This design was run with modified .lib files in place of the original ASAP7 PDK's. Gate delays, capacitances and power were changed (see the excerpt below), so these are not the results of the original ASAP7. The PDK's .lef, .gds and wire RC files are unchanged.

**src/rtl/adder8_arbiter.sv**
```systemverilog
// adder8_arbiter: shares one WIDTH-bit adder between two requesters.
// Each requester holds req plus an operand pair until it sees its ack.
// The granted pair is captured, added in EXEC, and the result is presented
// in RESP together with the id of the requester that owns it.
//
// state | meaning
// ------+---------------------------------------------------------------
// IDLE  | waiting for a request; the only state in which an ack can issue
// EXEC  | captured operands are added; result registers load on exit
// RESP  | res_valid strobes for one cycle, then back to IDLE
//
// Ack is combinational from req/ena so the requester learns of the grant
// in the same cycle it is taken. All res_* outputs come from flops only.
module adder8_arbiter #(
  parameter int WIDTH      = 8,
  parameter bit PRIO_FIXED = 1'b0
) (
  input  logic             clk,
  input  logic             rst_n,
  input  logic             ena,
  input  logic             req0,
  input  logic [WIDTH-1:0] a0,
  input  logic [WIDTH-1:0] b0,
  output logic             ack0,
  input  logic             req1,
  input  logic [WIDTH-1:0] a1,
  input  logic [WIDTH-1:0] b1,
  output logic             ack1,
  output logic             res_valid,
  output logic             res_id,
  output logic [WIDTH-1:0] res_sum,
  output logic             res_cout,
  output logic             busy
);

  typedef enum logic [1:0] {
    IDLE = 2'd0,
    EXEC = 2'd1,
    RESP = 2'd2
  } state_t;

  state_t           state_q, state_d;
  logic [WIDTH-1:0] op_a_q, op_a_d;
  logic [WIDTH-1:0] op_b_q, op_b_d;
  logic             op_id_q, op_id_d;
  logic             last_grant_q, last_grant_d;
  logic [WIDTH-1:0] res_sum_q, res_sum_d;
  logic             res_cout_q, res_cout_d;
  logic             res_id_q, res_id_d;

  logic             sel0, sel1;
  logic [WIDTH:0]   sum_full;

  // Arbiter: a lone request wins; on a tie the requester that did not win
  // last time goes next, unless fixed priority hands it to requester 0.
  always_comb begin
    sel0 = 1'b0;
    sel1 = 1'b0;
    if (req0 && req1) begin
      if (PRIO_FIXED || last_grant_q) begin
        sel0 = 1'b1;
      end else begin
        sel1 = 1'b1;
      end
    end else begin
      sel0 = req0;
      sel1 = req1;
    end
  end

  assign ack0 = (state_q == IDLE) && ena && sel0;
  assign ack1 = (state_q == IDLE) && ena && sel1;

  assign sum_full = {1'b0, op_a_q} + {1'b0, op_b_q};

  // Next-state logic: capture on ack, load the result on leaving EXEC.
  always_comb begin
    state_d      = state_q;
    op_a_d       = op_a_q;
    op_b_d       = op_b_q;
    op_id_d      = op_id_q;
    last_grant_d = last_grant_q;
    res_sum_d    = res_sum_q;
    res_cout_d   = res_cout_q;
    res_id_d     = res_id_q;
    case (state_q)
      IDLE: begin
        if (ack0) begin
          op_a_d       = a0;
          op_b_d       = b0;
          op_id_d      = 1'b0;
          last_grant_d = 1'b0;
          state_d      = EXEC;
        end else if (ack1) begin
          op_a_d       = a1;
          op_b_d       = b1;
          op_id_d      = 1'b1;
          last_grant_d = 1'b1;
          state_d      = EXEC;
        end
      end
      EXEC: begin
        res_sum_d  = sum_full[WIDTH-1:0];
        res_cout_d = sum_full[WIDTH];
        res_id_d   = op_id_q;
        state_d    = RESP;
      end
      RESP: begin
        state_d = IDLE;
      end
      default: begin
        state_d = IDLE;
      end
    endcase
  end

  // State and datapath registers; last_grant resets to 1 so requester 0
  // wins the first tie.
  always_ff @(posedge clk or negedge rst_n) begin
    if (!rst_n) begin
      state_q      <= IDLE;
      op_a_q       <= '0;
      op_b_q       <= '0;
      op_id_q      <= 1'b0;
      last_grant_q <= 1'b1;
      res_sum_q    <= '0;
      res_cout_q   <= 1'b0;
      res_id_q     <= 1'b0;
    end else begin
      state_q      <= state_d;
      op_a_q       <= op_a_d;
      op_b_q       <= op_b_d;
      op_id_q      <= op_id_d;
      last_grant_q <= last_grant_d;
      res_sum_q    <= res_sum_d;
      res_cout_q   <= res_cout_d;
      res_id_q     <= res_id_d;
    end
  end

  assign res_valid = (state_q == RESP);
  assign busy      = (state_q != IDLE);
  assign res_sum   = res_sum_q;
  assign res_cout  = res_cout_q;
  assign res_id    = res_id_q;

endmodule

```
**config.mk**
```make
export PLATFORM = asap7
export DESIGN_NAME = adder8_arbiter
export DESIGN_NICKNAME = d
export VERILOG_FILES = /design/src/rtl/adder8_arbiter.sv
export SDC_FILE = /design/constraint.sdc
export NUM_CORES = 1
export LEC_CHECK = 0
export BUFFER_PORTS_ARGS = -buffer_cell BUFx4_ASAP7_75t_R
export CORE_ASPECT_RATIO = 1.2
export CORE_MARGIN = 1.2
export CORE_UTILIZATION = 45
export CORNER = TC
export DETAILED_ROUTE_END_ITERATION = 12
export PLACE_DENSITY = 0.7
export SLEW_MARGIN = 20
export SYNTH_ARGS = -nofsm -noshare
export SYNTH_HDL_FRONTEND = slang
export SYNTH_SLANG_ARGS = --single-unit
export TC_NLDM_LIB_FILES = /design/modified/asap7sc7p5t_AO_RVT_TT_nldm_211120.lib /design/modified/asap7sc7p5t_INVBUF_RVT_TT_nldm_220122.lib /design/modified/asap7sc7p5t_OA_RVT_TT_nldm_211120.lib /design/modified/asap7sc7p5t_SIMPLE_RVT_TT_nldm_211120.lib /design/modified/asap7sc7p5t_SEQ_RVT_TT_nldm_220123.lib
```
**constraint.sdc**
```tcl
# times in ps, capacitances in fF
create_clock -name clk -period 1000 [get_ports clk]
set_clock_uncertainty 5 [all_clocks]
set_input_delay 100 -clock clk [delete_from_list [all_inputs] [get_ports clk]]
set_output_delay 100 -clock clk [all_outputs]
set_load 3 [all_outputs]
```
**asap7_excerpts/config.mk**
```make
# Excerpt of asap7/config.mk
# A value set with ?= is a default, which the design's own settings replace.
export DONT_USE_CELLS          = *x1p*_ASAP7* *xp*_ASAP7*
export DONT_USE_CELLS          += SDF* ICG*
export MIN_ROUTING_LAYER       ?= M2
export MIN_CLK_ROUTING_LAYER   ?= M4
export MAX_ROUTING_LAYER       ?= M7
```
**asap7_excerpts/tech.lef**
```lef
# Excerpt of asap7/lef/asap7_tech_1x_201209.lef
LAYER M2
  TYPE ROUTING ;
  DIRECTION HORIZONTAL ;
  WIDTH 0.018 ;
  PITCH 0.045 0.036 ;
END M2
LAYER M3
  TYPE ROUTING ;
  DIRECTION VERTICAL ;
  PITCH 0.036 ;
  WIDTH 0.018 ;
END M3
LAYER M4
  TYPE ROUTING ;
  DIRECTION HORIZONTAL ;
  PITCH 0.048 ;
  WIDTH 0.024 ;
END M4
LAYER M5
  TYPE ROUTING ;
  DIRECTION VERTICAL ;
  PITCH 0.048 ;
  WIDTH 0.024 ;
END M5
LAYER M6
  TYPE ROUTING ;
  DIRECTION HORIZONTAL ;
  PITCH 0.064 ;
  WIDTH 0.032 ;
END M6
LAYER M7
  TYPE ROUTING ;
  DIRECTION VERTICAL ;
  PITCH 0.064 ;
  WIDTH 0.032 ;
  TYPE ROUTING ;
  DIRECTION VERTICAL ;
END M7
# Excerpt of asap7/lef/asap7sc7p5t_28_R_1x_220121a.lef
SITE asap7sc7p5t
  CLASS CORE ;
  SIZE 0.054 BY 0.270 ;
END asap7sc7p5t
```
**asap7_excerpts/setRC.tcl**
```tcl
# Excerpt of asap7/setRC.tcl
# Resistance in kohm and capacitance in fF, per um of wire. Final timing uses extracted values instead.
set_layer_rc -layer M2 -resistance 4.62311E-02 -capacitance 1.84542E-01
set_layer_rc -layer M3 -resistance 3.63251E-02 -capacitance 1.53955E-01
set_layer_rc -layer M4 -resistance 2.03083E-02 -capacitance 1.89434E-01
set_layer_rc -layer M5 -resistance 1.93005E-02 -capacitance 1.71593E-01
set_layer_rc -layer M6 -resistance 1.18619E-02 -capacitance 1.76146E-01
set_layer_rc -layer M7 -resistance 1.25311E-02 -capacitance 1.47030E-01
set_wire_rc -signal -resistance 3.23151E-02 -capacitance 1.73323E-01
set_wire_rc -clock -resistance 5.13971E-02 -capacitance 1.44549E-01
```
**asap7_excerpts/modified/cells.lib**
```liberty
/* modified .lib: these are not the original PDK's values */
/* An excerpt, not the whole library; the values are the modified ones that the flow read. Cells:
   for some kinds of gate, the type with the most total area after synthesis of run 1. It also
   covers part of the worst setup path after synthesis of run 1. Delay tables are given for some
   arcs of that path, cut to the rows and columns near its slews and loads. Where several tables fit
   an arc's edges, the slowest sets its delay; tables that set no delay on this path are left out.
   The other tables are samples, cut to their first index points. Units and nominal conditions, the
   same in each file, are given once. Everything else is left out. */
/* /design/modified/asap7sc7p5t_AO_RVT_TT_nldm_211120.lib (modified) */
library (asap7sc7p5t_AO_RVT_TT_nldm_211120) {
  delay_model : table_lookup;
  capacitive_load_unit (1,ff);
  leakage_power_unit : "1pW";
  time_unit : "1ps";
  voltage_unit : "1V";
  input_threshold_pct_fall : 50;
  input_threshold_pct_rise : 50;
  nom_voltage : 0.7;
  output_threshold_pct_fall : 50;
  output_threshold_pct_rise : 50;
  slew_lower_threshold_pct_fall : 10;
  slew_lower_threshold_pct_rise : 10;
  slew_upper_threshold_pct_fall : 90;
  slew_upper_threshold_pct_rise : 90;
  lu_table_template (delay_template_7x7_x1) {
    variable_1 : input_net_transition;
    variable_2 : total_output_net_capacitance;
  }
  cell (AO21x1_ASAP7_75t_R) {
    area : 0.08748;
    leakage_power () {
      value : 50.9599;
    }
    pin (Y) {
      direction : output;
      function : "(A1 * A2) + (B)";
      timing () {
        related_pin : "A1";
        timing_sense : positive_unate;
        timing_type : combinational;
        cell_rise (delay_template_7x7_x1) {
          index_1 ("5, 10");
          index_2 ("0.72, 1.44, 2.88");
          values ( \
            "13.7994, 16.5078, 21.4294", \
            "14.7163, 17.4234, 22.3405" \
          );
        }
      }
    }
    pin (A1) {
      direction : input;
      capacitance : 0.583826;
    }
    pin (A2) {
      direction : input;
      capacitance : 0.598521;
    }
    pin (B) {
      direction : input;
      capacitance : 0.599274;
    }
  }
}
/* /design/modified/asap7sc7p5t_INVBUF_RVT_TT_nldm_220122.lib (modified) */
library (asap7sc7p5t_INVBUF_RVT_TT_nldm_211120) {
  lu_table_template (delay_template_7x7_x1) {
    variable_1 : input_net_transition;
    variable_2 : total_output_net_capacitance;
  }
  cell (BUFx3_ASAP7_75t_R) {
    area : 0.08748;
    leakage_power () {
      value : 106.411;
    }
    pin (Y) {
      direction : output;
      function : "A";
      timing () {
        related_pin : "A";
        timing_sense : positive_unate;
        timing_type : combinational;
        cell_rise (delay_template_7x7_x1) {
          index_1 ("5, 10");
          index_2 ("1.44, 2.88, 5.76");
          values ( \
            "17.943, 20.7593, 25.6982", \
            "20.0164, 22.8186, 27.7545" \
          );
        }
      }
    }
    pin (A) {
      direction : input;
      capacitance : 0.509968;
    }
  }
  cell (INVx1_ASAP7_75t_R) {
    area : 0.04374;
    leakage_power () {
      value : 34.788;
    }
    pin (Y) {
      direction : output;
      function : "!A";
      timing () {
        related_pin : "A";
        timing_sense : negative_unate;
        timing_type : combinational;
        cell_rise (delay_template_7x7_x1) {
          index_1 ("40, 80, 160");
          index_2 ("1.44, 2.88");
          values ( \
            "29.806, 40.66", \
            "40.4976, 55.7866", \
            "55.1588, 76.4078" \
          );
        }
      }
    }
    pin (A) {
      direction : input;
      capacitance : 0.582732;
    }
  }
}
/* /design/modified/asap7sc7p5t_OA_RVT_TT_nldm_211120.lib (modified) */
library (asap7sc7p5t_OA_RVT_TT_nldm_211120) {
  lu_table_template (delay_template_7x7_x1) {
    variable_1 : input_net_transition;
    variable_2 : total_output_net_capacitance;
  }
  power_lut_template (power_template_7x7_x1) {
    variable_1 : input_transition_time;
    variable_2 : total_output_net_capacitance;
  }
  cell (OA211x2_ASAP7_75t_R) {
    area : 0.11664;
    pin (Y) {
      direction : output;
      function : "(A1 * B * C) + (A2 * B * C)";
      timing () {
        related_pin : "A2";
        timing_sense : positive_unate;
        timing_type : combinational;
        cell_fall (delay_template_7x7_x1) {
          index_1 ("10, 20, 40");
          index_2 ("1.44, 2.88, 5.76");
          values ( \
            "41.4376, 46.4255, 54.4203", \
            "45.0998, 50.0821, 58.0871", \
            "53.492, 58.4126, 66.421" \
          );
        }
      }
    }
    pin (A1) {
      direction : input;
      capacitance : 0.546663;
    }
    pin (A2) {
      direction : input;
      capacitance : 0.578937;
    }
    pin (B) {
      direction : input;
      capacitance : 0.441069;
    }
    pin (C) {
      direction : input;
      capacitance : 0.452988;
    }
  }
  cell (OA21x2_ASAP7_75t_R) {
    area : 0.10206;
    leakage_power () {
      value : 124.475;
    }
    pin (Y) {
      direction : output;
      function : "(A1 * B) + (A2 * B)";
      internal_power () {
        related_pin : "B";
        when : "(!A1 * A2)";
        rise_power (power_template_7x7_x1) {
          index_1 ("5, 10");
          index_2 ("1.44, 2.88");
          values ( \
            "0.109844, 0.115153", \
            "0.107503, 0.112651" \
          );
        }
      }
    }
    pin (A1) {
      direction : input;
      capacitance : 0.621246;
    }
    pin (A2) {
      direction : input;
      capacitance : 0.655078;
    }
    pin (B) {
      direction : input;
      capacitance : 0.641372;
    }
  }
}
/* /design/modified/asap7sc7p5t_SIMPLE_RVT_TT_nldm_211120.lib (modified) */
library (asap7sc7p5t_SIMPLE_RVT_TT_nldm_211120) {
  lu_table_template (delay_template_7x7_x1) {
    variable_1 : input_net_transition;
    variable_2 : total_output_net_capacitance;
  }
  power_lut_template (power_template_7x7_x1) {
    variable_1 : input_transition_time;
    variable_2 : total_output_net_capacitance;
  }
  cell (AND2x2_ASAP7_75t_R) {
    area : 0.08748;
    leakage_power () {
      value : 98.8588;
    }
    pin (Y) {
      direction : output;
      function : "(A * B)";
      timing () {
        related_pin : "A";
        timing_sense : positive_unate;
        timing_type : combinational;
        cell_rise (delay_template_7x7_x1) {
          index_1 ("5, 10, 20");
          index_2 ("1.44, 2.88");
          values ( \
            "19.033, 22.5426", \
            "20.2194, 23.7184", \
            "22.4805, 25.9736" \
          );
        }
      }
      internal_power () {
        related_pin : "B";
        rise_power (power_template_7x7_x1) {
          index_1 ("5, 10");
          index_2 ("1.44, 2.88, 5.76");
          values ( \
            "0.101556, 0.106154, 0.110862", \
            "0.0995947, 0.104142, 0.108958" \
          );
        }
      }
    }
    pin (A) {
      direction : input;
      capacitance : 0.478493;
    }
    pin (B) {
      direction : input;
      capacitance : 0.521059;
    }
  }
  cell (MAJx2_ASAP7_75t_R) {
    area : 0.13122;
    leakage_power () {
      value : 96.3541;
    }
    pin (Y) {
      direction : output;
      function : "(A * B) + (A * C) + (B * C)";
      timing () {
        related_pin : "C";
        timing_sense : positive_unate;
        timing_type : combinational;
        when : "(!A * B)";
        cell_fall (delay_template_7x7_x1) {
          index_1 ("10, 20, 40, 80");
          index_2 ("1.44, 2.88, 5.76");
          values ( \
            "33.6111, 37.7712, 44.6202", \
            "36.9791, 41.1404, 47.9886", \
            "43.0815, 47.2295, 54.0988", \
            "52.2301, 56.5702, 63.7217" \
          );
        }
      }
    }
    pin (A) {
      direction : input;
      capacitance : 0.490047;
    }
    pin (B) {
      direction : input;
      capacitance : 0.924722;
    }
    pin (C) {
      direction : input;
      capacitance : 0.786388;
    }
  }
  cell (NAND2x1_ASAP7_75t_R) {
    area : 0.08748;
    leakage_power () {
      value : 48.3548;
    }
    pin (Y) {
      direction : output;
      function : "(!A) + (!B)";
      timing () {
        related_pin : "A";
        timing_sense : negative_unate;
        timing_type : combinational;
        cell_rise (delay_template_7x7_x1) {
          index_1 ("5, 10, 20");
          index_2 ("0.72, 1.44");
          values ( \
            "12.245, 15.7427", \
            "14.2691, 17.8817", \
            "18.5858, 22.1303" \
          );
        }
      }
    }
    pin (A) {
      direction : input;
      capacitance : 0.990183;
    }
    pin (B) {
      direction : input;
      capacitance : 0.990331;
    }
  }
  cell (NOR2x1_ASAP7_75t_R) {
    area : 0.08748;
    leakage_power () {
      value : 36.9283;
    }
    pin (Y) {
      direction : output;
      function : "(!A * !B)";
      timing () {
        related_pin : "A";
        timing_sense : negative_unate;
        timing_type : combinational;
        cell_rise (delay_template_7x7_x1) {
          index_1 ("5, 10");
          index_2 ("0.72, 1.44");
          values ( \
            "8.16661, 10.6354", \
            "9.48967, 11.9779" \
          );
        }
      }
    }
    pin (A) {
      direction : input;
      capacitance : 0.941278;
    }
    pin (B) {
      direction : input;
      capacitance : 0.956149;
    }
  }
  cell (OR3x1_ASAP7_75t_R) {
    area : 0.08748;
    leakage_power () {
      value : 52.3568;
    }
    pin (Y) {
      direction : output;
      function : "(A) + (B) + (C)";
      timing () {
        related_pin : "C";
        timing_sense : positive_unate;
        timing_type : combinational;
        cell_fall (delay_template_7x7_x1) {
          index_1 ("10, 20");
          index_2 ("0.72, 1.44, 2.88");
          values ( \
            "43.9017, 49.3329, 58.3177", \
            "47.0554, 52.479, 61.4266" \
          );
        }
      }
    }
    pin (A) {
      direction : input;
      capacitance : 0.644745;
    }
    pin (B) {
      direction : input;
      capacitance : 0.602838;
    }
    pin (C) {
      direction : input;
      capacitance : 0.603149;
    }
  }
  cell (TIEHIx1_ASAP7_75t_R) {
    area : 0.04374;
    leakage_power () {
      value : 0.5261;
    }
    pin (H) {
      direction : output;
      function : "1";
    }
  }
  cell (XNOR2x2_ASAP7_75t_R) {
    area : 0.16038;
    leakage_power () {
      value : 156.114;
    }
    pin (Y) {
      direction : output;
      function : "(A * B) + (!A * !B)";
      timing () {
        related_pin : "A";
        timing_sense : positive_unate;
        timing_type : combinational;
        when : "B";
        cell_rise (delay_template_7x7_x1) {
          index_1 ("5, 10, 20");
          index_2 ("1.44, 2.88, 5.76");
          values ( \
            "22.791, 26.6373, 33.2426", \
            "23.9926, 27.8385, 34.4451", \
            "26.3324, 30.1655, 36.7475" \
          );
        }
      }
    }
    pin (A) {
      direction : input;
      capacitance : 1.02129;
    }
    pin (B) {
      direction : input;
      capacitance : 0.987365;
    }
  }
}
/* /design/modified/asap7sc7p5t_SEQ_RVT_TT_nldm_220123.lib (modified) */
library (asap7sc7p5t_SEQ_RVT_TT_nldm_220123) {
  lu_table_template (delay_template_7x7) {
    variable_1 : input_net_transition;
    variable_2 : total_output_net_capacitance;
  }
  power_lut_template (passive_power_template_7x1) {
    variable_1 : input_transition_time;
  }
  cell (DFFASRHQNx1_ASAP7_75t_R) {
    area : 0.37908;
    leakage_power () {
      value : 124.079;
    }
    pin (QN) {
      direction : output;
      function : "IQN";
      timing () {
        related_pin : "CLK";
        timing_sense : non_unate;
        timing_type : rising_edge;
        cell_fall (delay_template_7x7) {
          index_1 ("5, 10");
          index_2 ("1.44, 2.88");
          values ( \
            "84.8742, 98.1355", \
            "87.3925, 100.66" \
          );
        }
      }
    }
    pin (CLK) {
      direction : input;
      capacitance : 0.527705;
      internal_power () {
        when : "(!D * !RESETN * !SETN * !QN)";
        rise_power (passive_power_template_7x1) {
          index_1 ("5, 10, 20");
          values ( \
            "0.205601, 0.203363, 0.199606" \
          );
        }
      }
    }
    pin (D) {
      direction : input;
      capacitance : 0.640314;
    }
    pin (RESETN) {
      direction : input;
      capacitance : 0.843361;
    }
    pin (SETN) {
      direction : input;
      capacitance : 1.23057;
    }
    ff (IQN,IQNN) {
      clear : "!SETN";
      clocked_on : "CLK";
      next_state : "!D";
      preset : "!RESETN";
    }
  }
}
```
Results with the modified .lib:
## After elaboration in Yosys (flattened, before gate mapping)

Index checks and enable logic that the tools add are counted.

- Register bits after elaboration: 30
- Input port bits: 37
- Output and inout bits: 14

- $add $sub $neg: 1
- Eq/ne operators: 3
- Muxes and demuxes: 13
- Reduce and logical (&&, ||, !) cells: 8

Operators by type and width:

| kind | count |
|---|---|
| 2-to-1 mux 8 bit | 4 |
| adder 8 x 8 -> 9 bit | 1 |
| 2-to-1 mux 1 bit | 6 |
| logical AND 1 bit | 4 |
| 2-to-1 mux 2 bit | 2 |
| one-hot mux 2 bit (2 select lines) | 1 |
| nonzero test 2 bit | 2 |
| inequality test 3 bit (second input constant) | 1 |
| == test 2 x 1 -> 1 bit (second input constant) | 1 |
| == test 2 bit (second input constant) | 1 |
| zero test 2 bit | 1 |
| AND reduction 2 bit | 1 |

## Depth between registers and ports, before layout

Gate-level depths: netlist of run 1.

- Depth after elaboration: 6
- Gate-level depth with buffers: 7

## Least setup slack after synthesis of run 1

OpenSTA, ideal clock, no wires.

- Path kind: reg-to-reg
- Start: register op_b_q[1]
- End: register res_sum_q[6], in the netlist res_sum[6]
- Data arrival time: 371.7 ps
- Required time: 983.4 ps
- Setup slack: 611.7 ps
- Cell stages (with the launch flop): 8
- Cell sequence: DFFASRHQNx1 -> INVx1 -> FAx1 -> MAJx2 -> MAJx2 -> MAJx2 -> OA211x2 -> OR3x1

- Cells in the longest elaborated chain, start to end: 1

RTL lines:

| element | line | text |
|---|---|---|
| from (decl) | 44 | `logic [WIDTH-1:0] op_b_q, op_b_d;` |
| from (signal assigned) | 132 | `op_b_q <= op_b_d;` |
| adder 8 x 8 -> 9 bit | 74 | `assign sum_full = {1'b0, op_a_q} + {1'b0, op_b_q};` |
| to (signal assigned) | 135 | `res_sum_q <= res_sum_d;` |
| to (decl) | 47 | `logic [WIDTH-1:0] res_sum_q, res_sum_d;` |

Every way passes these cells.
A chain may end at the register's enable or synchronous reset.

## Worst setup path in the final report of run 1

- Start: register state_q[1]
- End: output ack0

- Cells in the longest elaborated chain, start to end: 3

RTL lines:

| element | line | text |
|---|---|---|
| from (decl) | 42 | `state_t state_q, state_d;` |
| from (signal assigned) | 130 | `state_q <= state_d;` |
| zero test 2 bit | 71 | `assign ack0 = (state_q == IDLE) && ena && sel0;` |
| logical AND 1 bit (2 in a row) | 71 |  |
| to (decl) | 24 | `output logic ack0,` |

Every way passes these cells.

## The excerpt's cells in the synthesized netlist of run 1

Cells by type:

| cell type | count | area (sq um) |
|---|---|---|
| DFFASRHQNx1 | 30 | 11.372 |
| OA21x2 | 22 | 2.245 |
| AND2x2 | 23 | 2.012 |
| OR3x1 | 18 | 1.575 |
| NOR2x1 | 17 | 1.487 |
| XNOR2x2 | 6 | 0.962 |
| INVx1 | 19 | 0.831 |
| MAJx2 | 5 | 0.656 |
| OA211x2 | 5 | 0.583 |
| BUFx3 | 6 | 0.525 |
| NAND2x1 | 6 | 0.525 |
| AO21x1 | 5 | 0.437 |
| TIEHIx1 | 1 | 0.044 |
| types not in the excerpt (20) | 38 | 4.505 |
| total | 201 | 27.760 |

## Worst setup path after synthesis of run 1, arc by arc

OpenSTA, ideal clock, no wires.

- Path kind: reg-to-reg
- Clock arrival at the launching flip-flop: 0.0 ps

Arc by arc:

| cell type | arc | transitions | input slew (ps) | output load (fF) | arc delay (ps) |
|---|---|---|---|---|---|
| DFFASRHQNx1 | CLK -> QN | rise -> fall | 0.0 | 2.53 | 92.4 |
| INVx1 | A -> Y | fall -> rise | 52.0 | 1.64 | 34.7 |
| FAx1 | B -> CON | rise -> fall | 40.0 | 1.66 | 37.9 |
| MAJx2 | C -> Y | fall -> fall | 44.6 | 0.79 | 42.2 |
| MAJx2 | C -> Y | fall -> fall | 11.8 | 4.01 | 41.1 |
| MAJx2 | C -> Y | fall -> fall | 25.6 | 1.16 | 37.9 |
| OA211x2 | A2 -> Y | fall -> fall | 15.1 | 0.60 | 40.4 |
| OR3x1 | C -> Y | fall -> fall | 16.0 | 0.64 | 45.2 |

- Data arrival time: 371.7 ps
- Required time: 983.4 ps
- Setup slack: 611.7 ps

Results with the modified .lib:
==> flow_metrics.tcl, run 1 <==
set metrics [dict create \
    nets 311 \
    cts_tree "built" \
    synth_top_cells_by_area "DFFASRHQNx1, OA21x2, AND2x2, OR3x1, NOR2x1" \
    crit_required_ps 895 \
    hold_viol 0 \
    crit_path_cell_trace "AND3x2 -> NAND3x2 -> INVx2 -> BUFx4" \
    die_width_um 9.569 \
    gp_congestion 0.5053 \
    drc 0 \
    drtIter0Drc 19 \
    drive_gt1_share_pct 48.54 \
    cts_max_path_buffers 2 \
    path_clk_slew_ps 38 \
    insertion_delay_ps 60 \
    overflow 0 \
    grt_pass1_wl_um 833 \
    avgSynthCellArea_um2 0.1381 \
    vias 1865 \
    syn_area_um2 27.76 \
    relSlewSlack_pct 43.68 \
    post_drt_via_cell_ratio 5.551 \
    min_period_ps 531.1 \
    start_util_pct 46.88 \
    cap_violations 0 \
    cts-buffers-inserted 5 \
    vdd_drop_max_mv 1.064 \
    yosysTopAreaCell "DFFASRHQNx1" \
    synth_most_common_cell "DFFASRHQNx1" \
    crit_type "register to output port" \
    core_region_area_um2 59.21 \
    grt_pass1_vias 1919 \
    root_buffer "BUFx2" \
    worstRegToRegCells 6 \
    rsz0062_at_grt "no" \
    cts_resized 0 \
    port_buffers 50 \
    setup_tns_ps 0 \
    synth-seq-cells 30 \
    grtUsageTotal_pct 6.147 \
    hold_path.class "input pin to asynchronous set/reset pin" \
    die_h_um 11.00 \
    synth_commonest_cells "DFFASRHQNx1, AND2x2, OA21x2" \
    cpMaxStageDelayCell "DFFASRHQNx1" \
    first_pass_iters 2 \
    die-area_um2 105.3 \
    leakage_nw 13.63 \
    dp_hpwl_um 383 \
    fin_crit_sh_pct 53.11 \
    holdBufCountCts 0 \
    slew_viol_final 0 \
    hold_ws_ps 31.42 \
    status "finished clean" \
    wl_um 487 \
    htreeDepth 2 \
    antennaDiodeCount 0 \
    start_kind "register" \
    syn_inst 201 \
    synth-async-reset-ratio_pct 100.0 \
    setup_viol_count_final 0 \
    numClockSinks 30 \
    syn_to_final_growth_pct 27.00 \
    io_pins 51 \
    worstPathMaxFanout 19 \
    crit_arrival_ps 426 \
    end_kind "output port" \
    routedWlPerCell_um 1.449 \
    max_freq_mhz 1883 \
    rows 31 \
    critPathMaxStageDelay_ps 120 \
    synth_cell_types 33 \
    cts_setup_buffers 0 \
    postRouteAntennaNets 0 \
    n_fill_cell 364 \
    pwr_density_cell_nw_per_um2 6056 \
    yosysWarnings 1 \
    grt_max_degree 36 \
    netlist.area_leader.share_pct 40.97 \
    ys.flop_type "DFFASRHQNx1" \
    worst_pin_slew_ps 180.2 \
    yosysSeqAreaShare_pct 40.97 \
]
[kinds of logic after synthesis]
group | synth area share [%]
simple gates | 26.52
other cells | 0.1576
fa+ha+maj | 3.099
xor+xnor | 5.830
compound gates | 15.55
buf+inv | 7.878
flops | 40.97
[layout make-up]
| cell class | count | area, um^2 | area share, % |
|---|---|---|---|
| clock buffers | 6 | 0.4811 | 1.365 |
| clock inverters | 2 | 0.1312 | 0.3722 |
| inverters | 20 | 0.8894 | 2.523 |
| multi-input cells | 136 | 14.16 | 40.16 |
| flip-flops and latches | 30 | 11.37 | 32.26 |
| well taps | 62 | 1.808 | 5.128 |
| tie cells | 30 | 1.312 | 3.722 |
| repair buffers | 50 | 5.103 | 14.47 |
[per-stage QoR]
stage | utilization, % | area, um^2 | worst slack [ps] | power (mW) | cells
floorplan | - | 29.03 | 611.7 | 0.1755 | 230
finish | 59.54 | 35.25 | 468.9 | 0.2135 | 336
global placement | 58.51 | 34.64 | 541.2 | 0.1933 | 328
CTS | 59.54 | 35.25 | 468.4 | 0.2151 | 336
detailed placement | 58.51 | 34.64 | 540.2 | 0.1944 | 328
global route | 59.54 | 35.25 | 449.2 | 0.2242 | 336
[registers in the layout, summed over array words and instances (netlist names)]
signal / count
res_cout: 1
state_q: 2
res_sum: 8
res_id: 1
op_a_q: 8
op_b_q: 8
op_id_q: 1
last_grant_q: 1
[routing by layer]
metal,vias to the layer above,wire length (um),track usage [%]
M1,765,-,-
M2,991,184,12.41
M3,83,231,12.03
M4,26,42,2.887
M5,0,28,2.893
M6,0,0,0
M7,-,0,0
[cell usage in the layout (no fill, tap or decap), types with 2 or more instances in the layout]
cell	instances
NOR2x1	17
INVx2	2
OR2x2	7
XNOR2x2	6
NAND2x1	6
OR3x1	18
MAJx2	5
BUFx4	50
AOI21x1	3
XOR2x2	3
OAI21x1	2
OA21x2	22
INVx1	19
AND2x2	23
DFFASRHQNx1	30
AND3x1	3
OA211x2	5
AO21x1	5
BUFx2	5
TIEHIx1	30
[critical path: cells and delay by family (launching register included)]
kind / cells / cell delay [ps]
buffers and inverters: 2 / 150
DFF: 1 / 120
and+or+nand+nor: 2 / 90
[power by group]
group | internal (mW) | total (mW) | switching (mW)
clock network | 0.00788 | 0.0211 | 0.0132
logic | 0.0646 | 0.124 | 0.0598
registers | 0.0474 | 0.0679 | 0.0205
[path summary, 6_finish.rpt]
kind	endpoint	slack [ps]	from
setup / recovery	ack0	469	state_q[1]
hold / removal	op_a_q[1]	31	rst_n
setup reg to reg	res_cout	571	state_q[0]
hold reg to reg	res_sum[5]	72	res_sum[5]
max in group asynchronous	last_grant_q	890	rst_n
min in group clk	op_a_q[4]	47	a0[4]
No activity file was read; power rests on OpenSTA's default activity.
==> run 2: changes to the inputs <==
Settings changed: ABC_AREA set to 1, PLACE_DENSITY 0.7 to 0.69.
Clock period 1000 ps to 510 ps, I/O delays scaled along.
Results with the modified .lib:
==> run 2 against run 1 <==
Largest power group unchanged. Flip-flop and latch count did not move. Combinational power rose by 110%. Clock power rose by 110%. Worst hold slack got worse by 20 ps. Largest cell class unchanged.
==> flow_metrics.tcl, run 2 <==
set metrics [dict create \
    n_fill_cell 339 \
    vdd_drop_max_mv 1.967 \
    start_util_pct 47.33 \
    dp_hpwl_um 394.5 \
    die_width_um 9.685 \
    rows 31 \
    nets 327 \
    routedWlPerCell_um 1.395 \
    wl_m2_um 168 \
    synth_cell_types 31 \
    synth_commonest_cells "INVx1, DFFASRHQNx1, AO21x1" \
    yosysSeqAreaShare_pct 39.67 \
    cts-buffers-inserted 5 \
    max_freq_mhz 2325 \
    relSlewSlack_pct 68.14 \
    post_drt_via_cell_ratio 5.338 \
    grt_pass1_wl_um 803 \
    start_kind "register" \
    synth_top_cells_by_area "DFFASRHQNx1, AO21x1, NOR2x1, INVx1, AO22x2" \
    wl_m4_um 60 \
    yosysTopAreaCell "DFFASRHQNx1" \
    die-area_um2 107.9 \
    path_clk_slew_ps 38 \
    mostFrequentLayoutCells "BUFx4, INVx1, DFFASRHQNx1, TIEHIx1, AO21x1" \
    ys.flop_type "DFFASRHQNx1" \
    drtIter0Drc 50 \
    path_delay_family "flip-flops" \
    synth_most_common_cell "INVx1" \
    cpMaxStageDelayCell "DFFASRHQNx1" \
    worstPathMaxFanout 19 \
    numClockSinks 30 \
    grt_pass1_vias 1874 \
    hold_path.class "input pin to register" \
    htreeDepth 2 \
    overflow 0 \
    cts_setup_buffers 0 \
    cp_num_buf_inv 2 \
    crit_required_ps 454 \
    postLayoutCoreUtil_pct 60.59 \
    avgSynthCellArea_um2 0.1378 \
    drive_gt1_share_pct 39.31 \
    setup_tns_ps 0 \
    worst_pin_slew_ps 101.9 \
    die_h_um 11.14 \
    syn_to_final_growth_pct 28.03 \
    crit_type "register to output port" \
    synth-async-reset-ratio_pct 100.0 \
    grtUsageTotal_pct 5.897 \
    hold_viol 0 \
    top_layer "M5" \
    slew_viol_final 0 \
    insertion_delay_ps 60 \
    port_buffers 50 \
    cts_max_path_buffers 2 \
    end_kind "output port" \
    netlist.area_leader.share_pct 39.67 \
    vias 1879 \
    cts_resized 0 \
    status "finished clean" \
    pwr_density_cell_nw_per_um2 11710 \
    drc 0 \
    routed-wl-m3_um 234 \
    core_region_area_um2 60.57 \
    critPathMaxStageDelay_ps 121 \
    crit_arrival_ps 374 \
    gp_congestion 0.5082 \
    yosysWarnings 1 \
    rsz0062_at_grt "no" \
    root_buffer "BUFx2" \
    leakage_nw 13.14 \
    crit_path_cell_trace "AND3x4 -> NAND2x2 -> INVx8 -> BUFx4" \
    p_total_mw 0.4299 \
    syn_area_um2 28.66 \
    setup_viol_count_final 0 \
    postRouteAntennaNets 0 \
    antennaDiodeCount 0 \
    fin_crit_sh_pct 84.33 \
    first_pass_iters 4 \
    io_pins 51 \
    syn_inst 208 \
    layout_commonest_cell "BUFx4" \
    synth-seq-cells 30 \
    wl_um 491 \
    min_period_ps 430.1 \
    cap_violations 0 \
    grt_max_degree 31 \
    cts_tree "built" \
]
[run 2: final cells by class]
type                    count  area (um^2)  share of cell area, %
multi-input cells         130        14.33                  39.05
well taps                  62        1.808                  4.926
repair buffers             52        5.249                  14.30
flip-flops and latches     30        11.37                  30.99
inverters                  40        1.939                  5.284
clock inverters             1      0.08748                 0.2384
tie cells                  30        1.312                  3.576
clock buffers               7       0.5978                  1.629
[run 2: stage by stage]
step           cells  setup WS [ps]  hold WS [ps]  instance area, um^2
3_3_place_gp     342          159.3         58.62                35.87
5_1_grt          352          63.02         6.490                36.70
6_report         352          79.92         11.02                36.70
2_1_floorplan    237          204.8         7.065                29.93
4_1_cts          351          78.75        0.6352                36.63
3_5_place_dp     342          156.7         58.80                35.87
[run 2: final timing paths]
kind                       slack (ps)            to  depth (start not counted)        from
setup / recovery                   80          ack0                          4  state_q[1]
hold / removal                     11     op_b_q[0]                          3       b1[0]
setup reg to reg                  170     op_a_q[5]                          4  state_q[1]
hold reg to reg                    72      res_cout                          1    res_cout
max in group asynchronous         406  last_grant_q                          3       rst_n
min in group asynchronous          18      res_cout                          3       rst_n
[run 2: cells by family (layout without fill, tap and decap cells)]
family	Yosys count	count (layout)	share of synthesized area, %
AND/OR/NAND/NOR	58	58	19.33
flip-flops	30	30	39.67
buffers and inverters	47	100	10.17
adder cells (fa/ha/maj)	2	2	1.170
AO/OA/AOI/OAI	58	58	22.79
other	1	30	0.1526
XOR/XNOR	12	12	6.714
[run 2: tightest hold or removal path, cell delays in order]
cell and delay, ps:
BUFx4 25, AO21x1 16, AO22x1 16
[run 2: power breakdown]
group	total [mW]	switching [mW]	internal, mW
combinational	0.257	0.137	0.119
clock	0.0452	0.0257	0.0195
sequential	0.128	0.0368	0.0913
total	0.430	0.200	0.230
[run 2: what timing repair did]
action                                  in CTS  in global routing
endpoints found under the setup margin       0                  0
endpoints found under the hold margin       29                 13
hold buffers                                 1                  1
[run 2: routing by layer]
layer	vias up	track usage, %
M6	0	0
M4	26	3.439
M2	980	11.48
M5	0	2.678
M1	786	-
M7	-	0
M3	87	11.42
==> run 3: changes to the inputs <==
Settings changed: ABC_AREA 1 to 0, PLACE_DENSITY 0.69 to 0.7.
Clock period 510 ps to 420 ps, I/O delays scaled along.
Results with the modified .lib:
==> run 3 against run 2 <==
Via count grew 8.2%. Flip-flop and latch count unchanged. Die area is 2.4% lower. Power up 23%. Non-clock buffer count increased by 31. Register-to-register slack lost 140 ps. Highest routed layer unchanged.
==> flow_metrics.tcl, run 3 (synthesis results as in run 1) <==
set metrics [dict create \
    core_region_area_um2 59.21 \
    reg2reg_from "op_a_q[1]" \
    design_area_um2 37.89 \
    path_clk_slew_ps 38 \
    max_freq_mhz 2500 \
    postRouteAntennaNets 0 \
    vdd_drop_max_mv 3.067 \
    die-area_um2 105.3 \
    holdBufCountCts 18 \
    crit_arrival_ps 353 \
    first_pass_iters 3 \
    sw_frac_of_total_pct 43.43 \
    die_width_um 9.569 \
    routed-wl-m3_um 253 \
    cts_max_path_buffers 2 \
    r2r-end "res_sum[6]" \
    seqPwrFrac_pct 29.1 \
    pwr_density_cell_nw_per_um2 13900 \
    end_kind "output port" \
    gp_congestion 0.5053 \
    setup_tns_ps 0 \
    worstRegToRegCells 7 \
    relSlewSlack_pct 49.71 \
    n_fill_cell 347 \
    wl_m2_um 187 \
    syn_to_final_growth_pct 36.50 \
    overflow 0 \
    cts-buffers-inserted 5 \
    drc 0 \
    rows 31 \
    root_buffer "BUFx2" \
    place_ws_ps 43.33 \
    post_drt_via_cell_ratio 5.512 \
    top_layer "M5" \
    port_buffers 50 \
    antennaDiodeCount 0 \
    rsz0062_at_grt "no" \
    grt_max_degree 30 \
    setup_viol_count_final 0 \
    setup_slack_ps 20.04 \
    postLayoutCoreUtil_pct 64.00 \
    wl_m4_um 53 \
    drtIter0Drc 24 \
    io_pins 51 \
    grt_pass1_vias 2036 \
    p_switching_mw 0.2287 \
    crit_required_ps 373 \
    min_period_ps 400.0 \
    routedWlPerCell_um 1.423 \
    cts_setup_buffers 0 \
    htreeDepth 2 \
    wl_um 525 \
    hold_viol 0 \
    hold_path.class "input pin to asynchronous set/reset pin" \
    cap_violations 0 \
    drive_gt1_share_pct 54.07 \
    placed_area_um2 35.84 \
    crit_type "register to output port" \
    worstPathMaxFanout 19 \
    die_h_um 11.00 \
    p_int_mw 0.2979 \
    grtUsageTotal_pct 6.772 \
    slew_viol_final 0 \
    cts_tree "built" \
    combPwrFrac_pct 61.9 \
    mostFrequentLayoutCells "BUFx4, DFFASRHQNx1, TIEHIx1" \
    insertion_delay_ps 60 \
    grt_pass1_wl_um 924 \
    dp_hpwl_um 415.3 \
    status "finished clean" \
    clkPwrFrac_pct 9.1 \
    vias 2034 \
    layout_commonest_cell "BUFx4" \
    start_util_pct 46.88 \
    leakage_nw 15.33 \
    cts_resized 0 \
    fin_crit_sh_pct 95.23 \
    worst_pin_slew_ps 160.9 \
    p_total_mw 0.5267 \
    worst-r2r-setup-slack_ps 35 \
    start_kind "register" \
    numClockSinks 30 \
    nets 344 \
]
run 3: cell types whose count changed in the layout (fill, tap and decap cells not counted), moves of 7 or more:
| cell | change |
|---|---|
| BUFx3 | +12 |
| AO22x2 | -10 |
| OR3x1 | +18 |
| NOR2x1 | -8 |
| AND2x2 | +18 |
| OA21x2 | +21 |
| AO22x1 | -7 |
| BUFx2 | +18 |
| AO21x1 | -24 |
| INVx1 | -17 |
run 3: cell type report:
| type | instances | area (um^2) | share of cell area (%) |
|---|---|---|---|
| timing repair buffer | 83 | 7.757 | 20.47 |
| inverter | 20 | 0.8894 | 2.347 |
| clock buffer | 5 | 0.3645 | 0.9619 |
| clock inverter | 3 | 0.2333 | 0.6156 |
| sequential | 30 | 11.37 | 30.01 |
| tap | 62 | 1.808 | 4.771 |
| multi-input combinational | 136 | 14.16 | 37.36 |
| tie | 30 | 1.312 | 3.463 |
run 3: power by group through the flow:
stage	clock [mW]	sequential (mW)	combinational [mW]
final	0.0477	0.153	0.326
after floorplan	0	0.142	0.276
after CTS	0.0485	0.154	0.329
after global routing	0.0508	0.158	0.345
after global placement	0	0.155	0.323
after detailed placement	0	0.156	0.325
run 3: metal layers:
layer / track usage (%) / vias to the layer above
M1: - / 831
M4: 2.966 / 26
M6: 0 / 0
M2: 14.35 / 1075
M5: 3.092 / 0
M3: 12.93 / 102
M7: 0 / -
run 3: worst max-delay path by stage:
stage | from | end | slack, ps | cells after the start
after floorplan | op_b_q[1] | res_sum[6] | 32 | 7
after global placement | op_b_q[1] | res_sum[6] | 47 | 7
after detailed placement | op_b_q[1] | res_sum[6] | 43 | 7
after CTS | last_grant_q | ack0 | 18 | 4
after global routing | last_grant_q | ack0 | 4 | 4
final | last_grant_q | ack0 | 20 | 4
run 3: metrics by stage:
stage | hold slack, ps | std cells
3_3_place_gp | 49.20 | 341
4_1_cts | 0.9201 | 367
3_5_place_dp | 49.50 | 341
5_1_grt | 3.171 | 369
2_1_floorplan | -1.935 | 230
6_report | 7.019 | 369
run 3: critical path, stage by stage, from the launching register on:
cell         delay [ps]
DFFASRHQNx1         115
NAND2x1              42
NAND3x2              18
INVx2                54
BUFx4                59
